<file path="config.mk">
export PLATFORM = asap7
export DESIGN_NAME = serial_receiver_param
export DESIGN_NICKNAME = d
export VERILOG_FILES = /design/src/rtl/serial_receiver_param.sv
export SDC_FILE = /design/constraint.sdc
export NUM_CORES = 1
export LEC_CHECK = 0
export ABC_AREA = 1
export BUFFER_PORTS_ARGS = -buffer_cell BUFx2_ASAP7_75t_R
export CAP_MARGIN = 15
export CORE_ASPECT_RATIO = 0.5
export CORE_MARGIN = 1.5
export CORE_UTILIZATION = 45
export CORNER = BC
export DETAILED_ROUTE_END_ITERATION = 8
export PLACE_DENSITY = 0.76
export SYNTH_ARGS = -nofsm -noshare
export SYNTH_HDL_FRONTEND = slang
export SYNTH_SLANG_ARGS = --single-unit
</file>
<file path="constraint.sdc">
# times in ps, capacitances in fF
create_clock -name bounderClock -period 210 [get_ports bounderClock]
set_clock_uncertainty 15 [all_clocks]
set_input_delay 42 -clock bounderClock [delete_from_list [all_inputs] [get_ports bounderClock]]
set_output_delay 42 -clock bounderClock [all_outputs]
set_load 3 [all_outputs]
</file>
<file path="src/rtl/serial_receiver_param.sv">
// -----------------------------------------------------------------------------
// serial_receiver_param
//   UART-style serial receiver with a configurable frame format. Bits are
//   timed internally from the system clock (CLKS_PER_BIT clocks per bit) and
//   sampled at mid-bit. The start bit is re-checked at half a bit time, so
//   short low glitches on an idle line are ignored. Each completed frame is
//   offered to a one-entry holding register with a valid/ack handshake.
//
// Parameters
//   CLKS_PER_BIT  system clocks per serial bit (>= 4)
//   DATA_BITS     payload bits per frame, LSB first (5..9)
//   PARITY_MODE   0 = none, 1 = even, 2 = odd
//   STOP_BITS     stop bits checked (1..2)
//
// Ports
//   bounderClock      in   system clock, rising edge
//   reset             in   asynchronous, active-low reset
//   rxbit             in   serial line, idle high, asynchronous
//   in_ack            in   consumer accepts dataout this cycle
//   dataout           out  payload from the holding register
//   OUT_STATUS_READY  out  holding register valid
//   parity_err        out  parity mismatch on the held frame
//   frame_err         out  a stop bit was sampled low on the held frame
//   overrun           out  sticky: a frame was dropped while the holder was full
// -----------------------------------------------------------------------------
module serial_receiver_param #(
    parameter int CLKS_PER_BIT = 16,
    parameter int DATA_BITS    = 8,
    parameter int PARITY_MODE  = 0,
    parameter int STOP_BITS    = 1
) (
    input  logic                 bounderClock,
    input  logic                 reset,
    input  logic                 rxbit,
    input  logic                 in_ack,
    output logic [DATA_BITS-1:0] dataout,
    output logic                 OUT_STATUS_READY,
    output logic                 parity_err,
    output logic                 frame_err,
    output logic                 overrun
);

    localparam int CW = $clog2(CLKS_PER_BIT);
    localparam int BW = $clog2(DATA_BITS + 1);

    localparam logic [CW-1:0] CNT_HALF   = CW'(CLKS_PER_BIT / 2 - 1);
    localparam logic [CW-1:0] CNT_FULL   = CW'(CLKS_PER_BIT - 1);
    localparam logic [BW-1:0] LAST_DATA  = BW'(DATA_BITS - 1);
    localparam logic [BW-1:0] LAST_STOP  = BW'(STOP_BITS - 1);
    localparam logic          ODD_PARITY = (PARITY_MODE == 2);
    localparam logic          HAS_PARITY = (PARITY_MODE != 0);

    typedef enum logic [2:0] {
        S_IDLE     = 3'd0,
        S_START    = 3'd1,
        S_DATA     = 3'd2,
        S_PARITY   = 3'd3,
        S_STOP     = 3'd4,
        S_LOAD     = 3'd5,
        S_BRK_WAIT = 3'd6
    } state_t;

    // True when payload plus received parity bit disagree with the configured sense.
    function automatic logic parity_bad(input logic [DATA_BITS-1:0] payload,
                                        input logic                 sample);
        return ((^payload) ^ sample) != ODD_PARITY;
    endfunction

    logic                 sync1_q, sync1_d;
    logic                 sync2_q, sync2_d;
    logic                 rx_s;
    state_t               state_q, state_d;
    logic [CW-1:0]        clk_cnt_q, clk_cnt_d;
    logic [BW-1:0]        bit_cnt_q, bit_cnt_d;
    logic [DATA_BITS-1:0] shreg_q, shreg_d;
    logic                 par_bad_q, par_bad_d;
    logic                 fr_bad_q, fr_bad_d;
    logic [DATA_BITS-1:0] dout_q, dout_d;
    logic                 rdy_q, rdy_d;
    logic                 perr_q, perr_d;
    logic                 ferr_q, ferr_d;
    logic                 ovr_q, ovr_d;
    logic                 load_s;
    logic                 ack_s;

    // Two-flop synchroniser path for the asynchronous serial line.
    always_comb begin
        sync1_d = rxbit;
        sync2_d = sync1_q;
    end

    assign rx_s = sync2_q;

    // Next-state and bit-timing logic of the frame receiver.
    always_comb begin
        state_d   = state_q;
        clk_cnt_d = clk_cnt_q + CW'(1);
        bit_cnt_d = bit_cnt_q;
        shreg_d   = shreg_q;
        par_bad_d = par_bad_q;
        fr_bad_d  = fr_bad_q;
        case (state_q)
            S_IDLE: begin
                clk_cnt_d = '0;
                if (!rx_s) begin
                    state_d   = S_START;
                    par_bad_d = 1'b0;
                    fr_bad_d  = 1'b0;
                end else begin
                    state_d = S_IDLE;
                end
            end
            S_START: begin
                // Half a bit in: a line that is high again was only a glitch.
                if (clk_cnt_q == CNT_HALF) begin
                    clk_cnt_d = '0;
                    bit_cnt_d = '0;
                    state_d   = rx_s ? S_IDLE : S_DATA;
                end else begin
                    state_d = S_START;
                end
            end
            S_DATA: begin
                if (clk_cnt_q == CNT_FULL) begin
                    clk_cnt_d = '0;
                    // Line order is LSB first, so shifting in at the top
                    // leaves bit 0 in shreg[0] after the last sample.
                    shreg_d   = {rx_s, shreg_q[DATA_BITS-1:1]};
                    if (bit_cnt_q == LAST_DATA) begin
                        bit_cnt_d = '0;
                        state_d   = HAS_PARITY ? S_PARITY : S_STOP;
                    end else begin
                        bit_cnt_d = bit_cnt_q + BW'(1);
                    end
                end else begin
                    state_d = S_DATA;
                end
            end
            S_PARITY: begin
                if (clk_cnt_q == CNT_FULL) begin
                    clk_cnt_d = '0;
                    par_bad_d = parity_bad(shreg_q, rx_s);
                    state_d   = S_STOP;
                end else begin
                    state_d = S_PARITY;
                end
            end
            S_STOP: begin
                if (clk_cnt_q == CNT_FULL) begin
                    clk_cnt_d = '0;
                    if (!rx_s) begin
                        fr_bad_d = 1'b1;
                    end else begin
                        fr_bad_d = fr_bad_q;
                    end
                    if (bit_cnt_q == LAST_STOP) begin
                        bit_cnt_d = '0;
                        state_d   = S_LOAD;
                    end else begin
                        bit_cnt_d = bit_cnt_q + BW'(1);
                    end
                end else begin
                    state_d = S_STOP;
                end
            end
            S_LOAD: begin
                clk_cnt_d = '0;
                // After a framing error the line may still be held low (break);
                // wait for it to go idle so the break yields only one frame.
                state_d   = fr_bad_q ? S_BRK_WAIT : S_IDLE;
            end
            S_BRK_WAIT: begin
                clk_cnt_d = '0;
                if (rx_s) begin
                    state_d = S_IDLE;
                end else begin
                    state_d = S_BRK_WAIT;
                end
            end
            default: begin
                clk_cnt_d = '0;
                bit_cnt_d = '0;
                state_d   = S_IDLE;
            end
        endcase
    end

    assign load_s = (state_q == S_LOAD);
    assign ack_s  = in_ack && rdy_q;

    // Holding register, valid/ack handshake and sticky overrun.
    always_comb begin
        dout_d = dout_q;
        rdy_d  = rdy_q;
        perr_d = perr_q;
        ferr_d = ferr_q;
        ovr_d  = ovr_q;
        if (load_s) begin
            // An ack in the LOAD cycle frees the holder for the new frame.
            if (!rdy_q || in_ack) begin
                dout_d = shreg_q;
                perr_d = par_bad_q;
                ferr_d = fr_bad_q;
                rdy_d  = 1'b1;
                ovr_d  = ack_s ? 1'b0 : ovr_q;
            end else begin
                ovr_d = 1'b1;
            end
        end else if (ack_s) begin
            rdy_d = 1'b0;
            ovr_d = 1'b0;
        end else begin
            rdy_d = rdy_q;
        end
    end

    // Synchroniser and receiver state registers.
    always_ff @(posedge bounderClock or negedge reset) begin
        if (!reset) begin
            sync1_q   <= 1'b1;
            sync2_q   <= 1'b1;
            state_q   <= S_IDLE;
            clk_cnt_q <= '0;
            bit_cnt_q <= '0;
            shreg_q   <= '0;
            par_bad_q <= 1'b0;
            fr_bad_q  <= 1'b0;
        end else begin
            sync1_q   <= sync1_d;
            sync2_q   <= sync2_d;
            state_q   <= state_d;
            clk_cnt_q <= clk_cnt_d;
            bit_cnt_q <= bit_cnt_d;
            shreg_q   <= shreg_d;
            par_bad_q <= par_bad_d;
            fr_bad_q  <= fr_bad_d;
        end
    end

    // Output holding registers.
    always_ff @(posedge bounderClock or negedge reset) begin
        if (!reset) begin
            dout_q <= '0;
            rdy_q  <= 1'b0;
            perr_q <= 1'b0;
            ferr_q <= 1'b0;
            ovr_q  <= 1'b0;
        end else begin
            dout_q <= dout_d;
            rdy_q  <= rdy_d;
            perr_q <= perr_d;
            ferr_q <= ferr_d;
            ovr_q  <= ovr_d;
        end
    end

    assign dataout          = dout_q;
    assign OUT_STATUS_READY = rdy_q;
    assign parity_err       = perr_q;
    assign frame_err        = ferr_q;
    assign overrun          = ovr_q;

endmodule

</file>
Word level (Yosys, flattened, before mapping) --
Cells that the tools add are included.
Storage, ports and cells: input port bits 4, flip-flop bits (word level) 35, logic and storage cells 85
Operators by class: bitwise logic cells 2, equal/unequal tests 18, add/subtract/negate cells 2, reduce and logical (&&, ||, !) cells 18, multiplexer cells 32
Operators by type and width (count):
- 4-bit 2-to-1 mux | 7
- 3-bit 2-to-1 mux | 7
- 3-bit case mux with 7 select lines | 1
- 4-bit case mux with 4 select lines | 1
- 2-bit inequality test, second input constant | 6
- 1-bit 2-to-1 mux | 11
- 3-bit == test, second input constant | 3
- 4-bit by 1-bit adder with 4-bit output, second input constant | 2
- 4-bit by 3-bit == test with 1-bit output, second input constant | 2
- 4-bit case mux with 2 select lines | 1
- 2-bit AND reduction | 4
- 4-bit AND reduction | 2
- 8-bit XOR reduction | 1
- 3-bit by 2-bit == test with 1-bit output, second input constant | 2
- 3-bit inequality test, second input constant | 2
- 2-bit nonzero test | 3
- 4-bit == test, second input constant | 1
- 4-bit zero test | 1
- 2-bit 2-to-1 mux | 2
- 1-bit case mux with 2 select lines | 2
- 4-bit OR reduction | 1
- 3-bit by 1-bit == test with 1-bit output, second input constant | 1
- 3-bit zero test | 1
- 3-bit AND reduction | 1
- 7 further kinds | 7

Depth between registers and ports, before layout --
Gate-level depths: netlist of run 1.
depth after elaboration 4, depth in mapped cells 10, depth with buffers taken out 10

Worst setup path before layout of run 1 --
Ideal clock, no wire load.
path type register to register, start reg state_q[1], end reg bit_cnt_q[1], slack 21.5 ps, data required time 180.2 ps, cell stages (with the launch flop) 10, arrival time 158.7 ps, clock period less this slack 188.5 ps, path buffers 0, cells stage by stage DFFASRHQNx1 INVx2 NAND2x2 NOR2x2 INVx4 NAND2x2 NAND2x2 NAND3x2 NAND2x2 NAND2x2
Between the ends: longest elaborated chain between the ends 4
Ends and longest elaborated chain:
- start, declared | RTL line 72 | state_t state_q, state_d;
- start signal, assigned | RTL line 231 | state_q <= state_d;
- 3-bit == test (tied with other cells) | RTL line 102 | case (state_q)
- 4-bit OR reduction (no source line)
- 1-bit NOT (no source line)
- 4-bit AND reduction (no source line)
- end signal, assigned | RTL line 233 | bit_cnt_q <= bit_cnt_d;
- end, declared | RTL line 74 | logic [BW-1:0] bit_cnt_q, bit_cnt_d;
Parallel ways exist; a longest one is shown, timed or not. A chain may end at the register's enable or synchronous reset.

Worst setup path in the final report of run 1 --
start reg state_q[0], end reg bit_cnt_q[1]
The elaborated chain is that of the path after synthesis.

==> results of run 1 <==
per-stage QoR:
| step | setup WS (ps) | std cells | hold WS [ps] | area [sq um] |
|---|---|---|---|---|
| after floorplan | 21.5 | 233 | 1.21 | 30.4 |
| after global placement | 13.6 | 291 | 16.2 | 32.9 |
| after detailed placement | 9.32 | 291 | 16.4 | 32.9 |
| after CTS | 7.87 | 302 | 5.04 | 34.1 |
| after global routing | 0.720 | 302 | 5.26 | 34.1 |
| final | 7.92 | 302 | 5.35 | 34.1 |
power by group through the flow:
| stage | Combinational [mW] | Clock [mW] | Sequential [mW] |
|---|---|---|---|
| after floorplan | 0.336 | 0 | 0.257 |
| after global placement | 0.359 | 0 | 0.265 |
| after detailed placement | 0.365 | 0 | 0.267 |
| after CTS | 0.368 | 0.190 | 0.262 |
| after global routing | 0.383 | 0.198 | 0.264 |
| final | 0.365 | 0.189 | 0.261 |
state kept, by name, summed over array words and instances (netlist names):
register,cells
shreg_q,8
fr_bad_q,1
sync1_q,1
bit_cnt_q,4
OUT_STATUS_READY,1
frame_err,1
parity_err,1
par_bad_q,1
clk_cnt_q,4
state_q,3
rx_s,1
overrun,1
dataout,8
cells in the mapped netlist:
master,count,area share
XNOR2x2,1,0.0055
XOR2x2,11,0.061
OAI21x1,18,0.073
AOI211x1,1,0.0060
AND3x1,6,0.018
AO21x1,26,0.079
NAND3x2,1,0.010
NOR2x2,4,0.020
DFFASRHQNx1,35,0.46
INVx4,2,0.0060
INVx2,4,0.0081
OR3x2,1,0.0035
BUFx2,1,0.0025
AOI21x1,1,0.0040
BUFx6f,2,0.010
BUFx3,2,0.0060
TIEHIx1,1,0.0015
OA21x2,3,0.011
NAND2x1,16,0.048
AND2x2,6,0.018
AO21x2,1,0.0035
NAND2x2,8,0.040
INVx3,1,0.0025
AO221x1,1,0.0050
INVx1,27,0.041
OR4x1,3,0.011
NOR2x1,16,0.048
cell type report:
type	count	area [sq um]	area share
well taps	40	1.17	0.0342
clock inverters	1	0.0875	0.00257
multi-input cells	124	13.4	0.394
inverters	34	1.66	0.0488
flip-flops and latches	35	13.3	0.389
repair buffers	26	2.07	0.0607
clock buffers	7	0.860	0.0252
tie cells	35	1.53	0.0449
worst max-delay path by stage:
stage	endpoint	slack [ps]	depth (start not counted)
after floorplan	bit_cnt_q[1]$_DFFE_PN0P_	21	9
after global placement	bit_cnt_q[1]$_DFFE_PN0P_	14	7
after detailed placement	bit_cnt_q[1]$_DFFE_PN0P_	9	7
after CTS	bit_cnt_q[1]$_DFFE_PN0P_	8	7
after global routing	bit_cnt_q[1]$_DFFE_PN0P_	0.7	7
final	bit_cnt_q[1]$_DFFE_PN0P_	8	7
cell families (layout without fill, tap and decap cells):
group | after synthesis | in the layout | synth area share
AOI/OAI and AO/OA | 51 | 51 | 0.180
other | 1 | 35 | 0.00151
xor gates and xnor gates | 12 | 12 | 0.0665
buffers and inverters | 39 | 68 | 0.0760
and+or+nand+nor | 61 | 61 | 0.218
DFF | 35 | 35 | 0.458
per-layer routing:
metal  vias up  track usage  wire, microns  part of all wire
M2         997       0.0960            174              0.39
M5           0       0.0167             15             0.034
M4          17       0.0125             19             0.043
M3          55       0.0962            236              0.53
M6           0            0              0                 0
M1         712            -              -                 -
M7           -            0              0                 0
critical path, cell delays in order (launching register included):
cell and delay [ps]:
DFFASRHQNx1 65, NOR2x1 23, NAND2x1 18, AO21x2 25
NAND2x2 15, NOR2x2 11, NAND2x2 8, NAND2x2 8
what timing repair did:
item                       4_1_cts  5_1_grt
hold buffers                     3        0
hold endpoints to repair        17        0
setup endpoints to repair        0        0
==> summary.txt, run 1 <==
Run status
  • Status: complete, no violations

Setup path
  • Startpoint Class: flip-flop
  • Worst setup EP type: flip-flop
  • Max FO, Critical Path: 6
  • Critical path type: reg -> reg
  • FF-to-FF path depth: 7
  • R2R Path End: bit_cnt_q[1]$_DFFE_PN0P_
  • Data required, critical path: about 220 ps
  • Critical path startpoint: state_q[0]$_DFFE_PN0P_
  • Reg2reg start: state_q[0]$_DFFE_PN0P_
  • CP arrival: about 220 ps
  • Flop2flop setup slack: slightly below 8 ps

Clock network
  • Post-cts sizing count: 0
  • CTS tree: built
  • Num Clock Sinks: 35
  • Clock Path Buffers: 2
  • Root Buffer: BUFx4
  • CTS H-Tree Depth: 2
  • Worst-path clk slew: approximately 16 ps
  • Post-CTS Setup Repair Bufs: 0
  • TritonCTS Buffers: 5
  • Worst skew pair latency: between 40 and 50 ps

Cells and area
  • # fillers: 310
  • Fraction of layout cells with a size suffix above 1: 0.294
  • Antenna cell count: 0
  • Final #Nets: 265
  • Most frequent cells in the layout: 35 x DFFASRHQNx1, 35 x TIEHIx1, 27 x INVx1
  • Area delta synth->final: 17.7%
  • Final core utilization: 0.559

Detailed routing
  • WL/cell: 1.48 microns
  • 1st-pass router iterations: 3
  • Iteration-0 DRC Markers: 18
  • Routed vias: between 1500 and 2000
  • Vias/cell: between 5 and 6
  • Post-route DRC: 0
  • Post-route ant nets: 0
  • Post-Route WL: approximately 450 microns

Floorplanning
  • Core area: around 61 sq um
  • DIE WIDTH: approximately 14 microns
  • Row cnt: 20
  • # IOs: 16
  • Die ar.: between 100 and 150 sq um
  • Die height: between 8 and 9 microns
  • Starting Density: 0.475

Worst hold path
  • Hold Crit Class: in -> reg
  • Worst hold path depth: 3
  • End of the worst hold path: OUT_STATUS_READY$_DFFE_PN0P_
  • Hold Crit Start: in_ack

Pwr
  • Int Pwr: between 400 and 500 uW
  • Worst vdd ir: 10700 uV
  • Switching share of total power: 0.427
  • Pleak: 18.4 nW
  • Comb pwr share: 0.448
  • Power Density: 23900 nW/um^2
  • Seq pwr share: 0.321
  • Overall Power: slightly above 800 uW
  • Sw power: between 300 and 400 uW
  • Clk network pwr share: 0.231

Timing
  • Endpoints failing setup: 0
  • Slew @ Worst Pin: 82.9 ps
  • Peak Freq: just under 5000 MHz
  • Final hold viol count: 0
  • Min Tclk post-route: approximately 200 ps
  • Final critical-path share of the clock period: 0.962
  • RSZ-0062 raised after global routing: false
  • Rel. slew slack: 0.741
  • Setup TNS: 0 ps
  • Slew Limit Fails: 0

Synth
  • Flops & latches, synth: 35
  • Number of distinct library cells after synthesis: 27
  • Post-Synthesis Cells: roughly 200
  • Mapped Area: ~29 sq um
  • Post-synthesis sequential area ratio: 0.458
  • Synthesis warning total: 1
  • Syn Area/Cell: 0.146 sq um

GRT
  • Gr usage total: 0.0455
  • First-pass GRT wire length: around 760 microns
  • Vias in the first global route: around 1700
  • Largest net degree at the start of global routing: 26
  • Gr ovfl total: 0

Placement
  • I/O Buffers: 15
  • Final Wtd Congestion: 0.534
  • Dpl hpwl: 353 microns

Job
  • Maxcap violations: 0
No activity file was read; power rests on OpenSTA's default activity.
==> inputs of run 2 (changes only) <==
--- a/config.mk
+++ b/config.mk
@@ -10,10 +10,11 @@
 export CAP_MARGIN = 15
 export CORE_ASPECT_RATIO = 0.5
 export CORE_MARGIN = 1.5
-export CORE_UTILIZATION = 45
+export CORE_UTILIZATION = 60
 export CORNER = BC
 export DETAILED_ROUTE_END_ITERATION = 8
-export PLACE_DENSITY = 0.76
+export PLACE_DENSITY = 0.93
+export SETUP_SLACK_MARGIN = 20.0
 export SYNTH_ARGS = -nofsm -noshare
 export SYNTH_HDL_FRONTEND = slang
 export SYNTH_SLANG_ARGS = --single-unit
==> run 2 against run 1 <==
  * Combinational power rose by 27%
  * Clock power decreased by 7%
  * Flip-flop and latch count unchanged
  * Non-clock buffer count increased by 18
  * Critical path depth grew 1
  * Count of clock-buffer cells in the layout is the same
  * Via count up 14%
  * Critical endpoint unchanged
  * Largest cell class unchanged
  * Highest routed layer unchanged
==> summary.txt, run 2 (synthesis results as in run 1) <==
Cells and area
  • Fraction of layout cells with a size suffix above 1: 0.343
  • Final #Nets: ~280
  • Sequential cell area: 13.3 sq um
  • Post-layout instance area: between 30 and 40 sq um
  • Area of the multi-input gates: 13.5 sq um
  • Antenna cell count: 0
  • # fillers: roughly 180
  • Most frequent cells in the layout: 35 x DFFASRHQNx1, 35 x TIEHIx1, 26 x INVx1, 26 x AO21x1, 23 x BUFx2
  • Final core utilization: 0.794
  • Area delta synth->final: 23.1%

Setup path
  • Critical Path Most Common Cell: NAND2x2
  • Startpoint Class: flip-flop
  • Max FO, Critical Path: 5
  • Worst-path cell chain: BUFx3, INVx2, OR3x2, NAND2x2, NAND2x2, NAND3x2, NAND2x2, NAND2x2
  • Worst setup EP type: flip-flop
  • Slowest Stage Delay on Critical Path: 46 ps
  • Critical path type: reg -> reg
  • Delay-heaviest family, CP: simple AND/OR/NAND/NOR gates
  • WP buf/inv: 2
  • Critical path's slowest cell: DFFASRHQNx1
  • CP arrival: a little over 200 ps
  • Flop2flop setup slack: between 10 and 15 ps
  • Data required, critical path: approximately 220 ps

Timing
  • Endpoints failing setup: 0
  • Slew @ Worst Pin: between 90 and 100 ps
  • Final hold viol count: 0
  • Peak Freq: around 5100 MHz
  • Rel. slew slack: 0.704
  • Slew Limit Fails: 0
  • Min Tclk post-route: between 150 and 200 ps
  • RSZ-0062 raised after global routing: true
  • Setup TNS: 0 ps
  • Final critical-path share of the clock period: 0.934

Clock network
  • CTS H-Tree Depth: 2
  • TritonCTS Buffers: 5
  • Worst skew pair latency: slightly below 40 ps
  • Root Buffer: BUFx2
  • Worst-path clk slew: roughly 27 ps
  • Num Clock Sinks: 35
  • CTS tree: built
  • Clock Path Buffers: 2

Run status
  • Status: complete, no violations

GRT
  • Vias in the first global route: approximately 1800
  • Gr ovfl total: 0
  • Gr usage total: 0.0645
  • First-pass GRT wire length: slightly above 800 microns
  • Largest net degree at the start of global routing: 28

Detailed routing
  • Post-route DRC: 0
  • Vias/cell: 6.49
  • Post-Route WL: around 560 microns
  • Iteration-0 DRC Markers: 50
  • WL/cell: about 1.8 microns
  • 1st-pass router iterations: 3
  • Routed vias: around 2000
  • Post-route ant nets: 0

Floorplanning
  • Core area: roughly 45 sq um
  • Die height: 7.91 microns
  • Die ar.: between 100 and 150 sq um
  • Starting Density: 0.645
  • Row cnt: 17
  • DIE WIDTH: between 10 and 15 microns
  • # IOs: 16

Worst hold path
  • Hold Crit Class: in -> reg

Placement
  • Dpl hpwl: between 300 and 400 microns
  • DP Area: around 33 sq um
  • I/O Buffers: 15
  • Final Wtd Congestion: around 0.49

Pwr
  • Overall Power: 888 uW
  • Worst vdd ir: about 8000 uV
  • Power Density: ~25000 nW/um^2
  • Pleak: ~21 nW

Job
  • Maxcap violations: 0
-- run 2: changes by cell type in the layout (fill, tap and decap cells not counted), moves of 3 or more --
cell and change:
BUFx6f +3, BUFx2 +5, BUFx4 -5, BUFx3 +15
-- run 2: area by class of cell --
class,count,area share
Clock inverter,1,0.00205
Timing Repair Buffer,44,0.107
Clock buffer,7,0.0217
Tie cell,35,0.0430
Inverter,34,0.0471
Multi-Input combinational cell,124,0.379
Tap cell,34,0.0278
Sequential cell,35,0.372
-- run 2: routing by layer --
layer / vias to the layer above / share of wire / GRT usage / routed length [microns]
M1: 748 / - / - / -
M2: 1121 / 0.34 / 0.137 / 189
M3: 146 / 0.52 / 0.136 / 290
M4: 24 / 0.11 / 0.0238 / 61
M5: 0 / 0.027 / 0.0156 / 15
M6: 0 / 0 / 0 / 0
M7: - / 0 / 0 / 0
-- run 2: stage by stage --
step / hold slack [ps] / cells / setup slack, ps
2_1_floorplan: 1.21 / 233 / 21.5
3_3_place_gp: 16.3 / 284 / 13.2
3_5_place_dp: 16.6 / 284 / 6.99
4_1_cts: 6.27 / 299 / 15.1
5_1_grt: 4.87 / 314 / 10.2
6_report: 6.33 / 314 / 13.9
-- run 2: what timing repair did --
action                                  CTS  global route
resized for setup                         1             3
gates cloned                              0             1
pin swaps                                 0            10
endpoints found under the setup margin   19             9
hold buffers                              3             0
endpoints found under the hold margin    11             0
setup buffers                             4            14
-- run 2: path summary, 6_finish.rpt --
check                                            start                      endpoint  cells after the start
max in group asynchronous                        reset  OUT_STATUS_READY$_DFFE_PN0P_                      3
worst min-delay path                            in_ack             overrun$_DFF_PN0_                      3
min in group asynchronous                        reset        parity_err$_DFFE_PN0P_                      2
worst max register to register  state_q[0]$_DFFE_PN0P_      bit_cnt_q[1]$_DFFE_PN0P_                      8
worst max-delay path            state_q[0]$_DFFE_PN0P_      bit_cnt_q[1]$_DFFE_PN0P_                      8
worst min register to register       sync1_q$_DFF_PN1_                rx_s$_DFF_PN1_                      1
-- run 2: where the power goes --
group	switching [mW]	leakage [nW]	internal, mW
clock	0.0879	0.647	0.0880
sequential	0.0254	3.91	0.224
combinational	0.264	16.1	0.198
-- run 2: worst min-delay path, delay by kind of cell --
kind                   cells  cell delay [ps]
buffers and inverters      2               17
AO/OA/AOI/OAI              1               17
==> inputs of run 3 (changes only) <==
--- a/config.mk
+++ b/config.mk
@@ -7,14 +7,14 @@
 export LEC_CHECK = 0
 export ABC_AREA = 1
 export BUFFER_PORTS_ARGS = -buffer_cell BUFx2_ASAP7_75t_R
-export CAP_MARGIN = 15
+export CAP_MARGIN = 25
 export CORE_ASPECT_RATIO = 0.5
 export CORE_MARGIN = 1.5
 export CORE_UTILIZATION = 60
 export CORNER = BC
 export DETAILED_ROUTE_END_ITERATION = 8
 export PLACE_DENSITY = 0.93
-export SETUP_SLACK_MARGIN = 20.0
+export SETUP_SLACK_MARGIN = 15.0
 export SYNTH_ARGS = -nofsm -noshare
 export SYNTH_HDL_FRONTEND = slang
 export SYNTH_SLANG_ARGS = --single-unit
==> run 3 against run 2 <==
  * Register-to-register slack about the same
  * Critical path depth unchanged
  * Sequential share of layout area increased by 0.76 points
  * First-iteration DRC count decreased by 46%
  * Die area unchanged
  * Via count decreased by 5.5%
  * Wire length decreased by 8.8%
==> summary.txt, run 3 (synthesis results as in run 1) <==
Timing
  • PnR worst setup slack: around 14 ps
  • Min Tclk post-route: between 150 and 200 ps
  • RSZ-0062 raised after global routing: true
  • Setup TNS: 0 ps
  • Peak Freq: roughly 5100 MHz
  • Slew Limit Fails: 0
  • Slew @ Worst Pin: ~96 ps
  • Endpoints failing setup: 0
  • Rel. slew slack: 0.701
  • Final critical-path share of the clock period: 0.931
  • Final hold viol count: 0

Setup path
  • Slowest Stage Delay on Critical Path: 46 ps
  • Worst setup EP type: flip-flop
  • Max FO, Critical Path: 5
  • Startpoint Class: flip-flop
  • WP buf/inv: 2
  • Critical path's slowest cell: DFFASRHQNx1
  • Delay-heaviest family, CP: simple AND/OR/NAND/NOR gates
  • Worst-path cell chain: BUFx3, INVx2, OR3x2, NAND2x2, NAND2x2, NAND3x2, NAND2x2, NAND2x2
  • Critical Path Most Common Cell: NAND2x2
  • Data required, critical path: 221 ps
  • Critical path type: reg -> reg
  • CP arrival: 207 ps

Detailed routing
  • Vias/cell: 6.30
  • Post-route DRC: 0
  • WL/cell: roughly 1.7 microns
  • Post-route ant nets: 0
  • Iteration-0 DRC Markers: 27
  • Post-Route WL: 507 microns
  • 1st-pass router iterations: 4
  • Routed vias: between 1500 and 2000

Pwr
  • Power Density: roughly 25000 nW/um^2
  • Worst vdd ir: 7830 uV
  • Seq pwr share: 0.288
  • Sw power: 371 uW
  • Pleak: around 20 nW
  • Switching share of total power: 0.428
  • Comb pwr share: 0.510
  • Clk network pwr share: 0.202
  • Int Pwr: approximately 500 uW

Cells and area
  • Area of the multi-input gates: between 10 and 15 sq um
  • Antenna cell count: 0
  • # fillers: between 150 and 200
  • Area delta synth->final: 20.6%
  • Post-layout instance area: 34.9 sq um
  • Fraction of layout cells with a size suffix above 1: 0.320
  • Sequential cell area: between 10 and 15 sq um
  • Final #Nets: around 280
  • Most frequent cells in the layout: 35 x DFFASRHQNx1, 35 x TIEHIx1, 27 x INVx1
  • Final core utilization: 0.778
  • Final Non-Filler Cells: ~300

Floorplanning
  • DIE WIDTH: about 13 microns
  • Die height: 7.91 microns
  • # IOs: 16
  • Core area: roughly 45 sq um
  • Row cnt: 17
  • Starting Density: 0.645
  • Die ar.: approximately 100 sq um

GRT
  • Largest net degree at the start of global routing: 28
  • First-pass GRT wire length: about 830 microns
  • Gr ovfl total: 0
  • Vias in the first global route: around 1800
  • Gr usage total: 0.0645

Placement
  • I/O Buffers: 15
  • Dpl hpwl: between 300 and 400 microns
  • Dpl ws: ~7.0 ps
  • Final Wtd Congestion: 0.487
  • DP Area: approximately 33 sq um
  • Placed insts: about 280

Job
  • Maxcap violations: 0

Clock network
  • Root Buffer: BUFx2
  • CTS H-Tree Depth: 2
  • TritonCTS Buffers: 5
  • CTS tree: built
  • Clock Path Buffers: 2
  • Worst skew pair latency: approximately 39 ps
  • Worst-path clk slew: roughly 25 ps
  • Num Clock Sinks: 35

Run status
  • Status: complete, no violations

Worst hold path
  • Hold Crit Class: in -> reg
[run 3: cell types whose count changed in the layout (fill, tap and decap cells not counted), sizes merged]
cell / before / now
BUF: 51 / 43
[run 3: final cells by class]
class / instances / area share
Sequential cell: 35 / 0.380
Multi-Input combinational cell: 124 / 0.387
Tap cell: 34 / 0.0284
Inverter: 34 / 0.0476
Clock inverter: 1 / 0.00209
Tie cell: 35 / 0.0438
Clock buffer: 7 / 0.0221
Timing Repair Buffer: 36 / 0.0894
[run 3: power by group through the flow]
stage / clock, mW / sequential, mW / combinational [mW]
after detailed placement: 0 / 0.267 / 0.367
after global routing: 0.183 / 0.251 / 0.458
after CTS: 0.176 / 0.249 / 0.404
after global placement: 0 / 0.265 / 0.359
final: 0.175 / 0.249 / 0.442
after floorplan: 0 / 0.257 / 0.336
[run 3: what timing repair did]
| action | in CTS | in global routing |
|---|---|---|
| hold buffers | 3 | 0 |
| endpoints found under the setup margin | 6 | 4 |
| gates resized for setup | 1 | 1 |
| hold endpoints to repair | 11 | 0 |
| setup buffers | 4 | 7 |
| pin swaps | 0 | 5 |
[run 3: stage by stage]
step	hold WS [ps]	power, mW
floorplan	1.21	0.593
global placement	16.3	0.624
global route	4.72	0.892
CTS	6.27	0.829
detailed placement	16.6	0.634
finish	6.88	0.867
[run 3: path summary, 6_finish.rpt]
check                      depth (start not counted)  slack, ps                   start                       end
max                                                8         14  state_q[0]$_DFFE_PN0P_  bit_cnt_q[1]$_DFFE_PN0P_
max reg2reg                                        8         14  state_q[0]$_DFFE_PN0P_  bit_cnt_q[1]$_DFFE_PN0P_
min in group asynchronous                          2          8                   reset    clk_cnt_q[2]$_DFF_PN0_
min                                                3          7                  in_ack         overrun$_DFF_PN0_
min reg2reg                                        1         17       sync1_q$_DFF_PN1_            rx_s$_DFF_PN1_
max in group asynchronous                          3        115                   reset    clk_cnt_q[1]$_DFF_PN0_
[run 3: worst reg2reg max path: stages, from the launching register on]
cell and delay [ps]:
DFFASRHQNx1 46, BUFx3 18, INVx2 6, OR3x2 31, NAND2x2 17, NAND2x2 12
NAND3x2 21, NAND2x2 10, NAND2x2 8
[run 3: per-layer routing]
layer  wire length, microns  share of wire  track usage  vias to the layer above
M6                        0              0            0                        0
M3                      264           0.52        0.136                      132
M5                       12          0.024       0.0156                        0
M1                        -              -            -                      732
M7                        0              0            0                        -
M4                       56           0.11       0.0238                       19
M2                      174           0.34        0.137                     1044
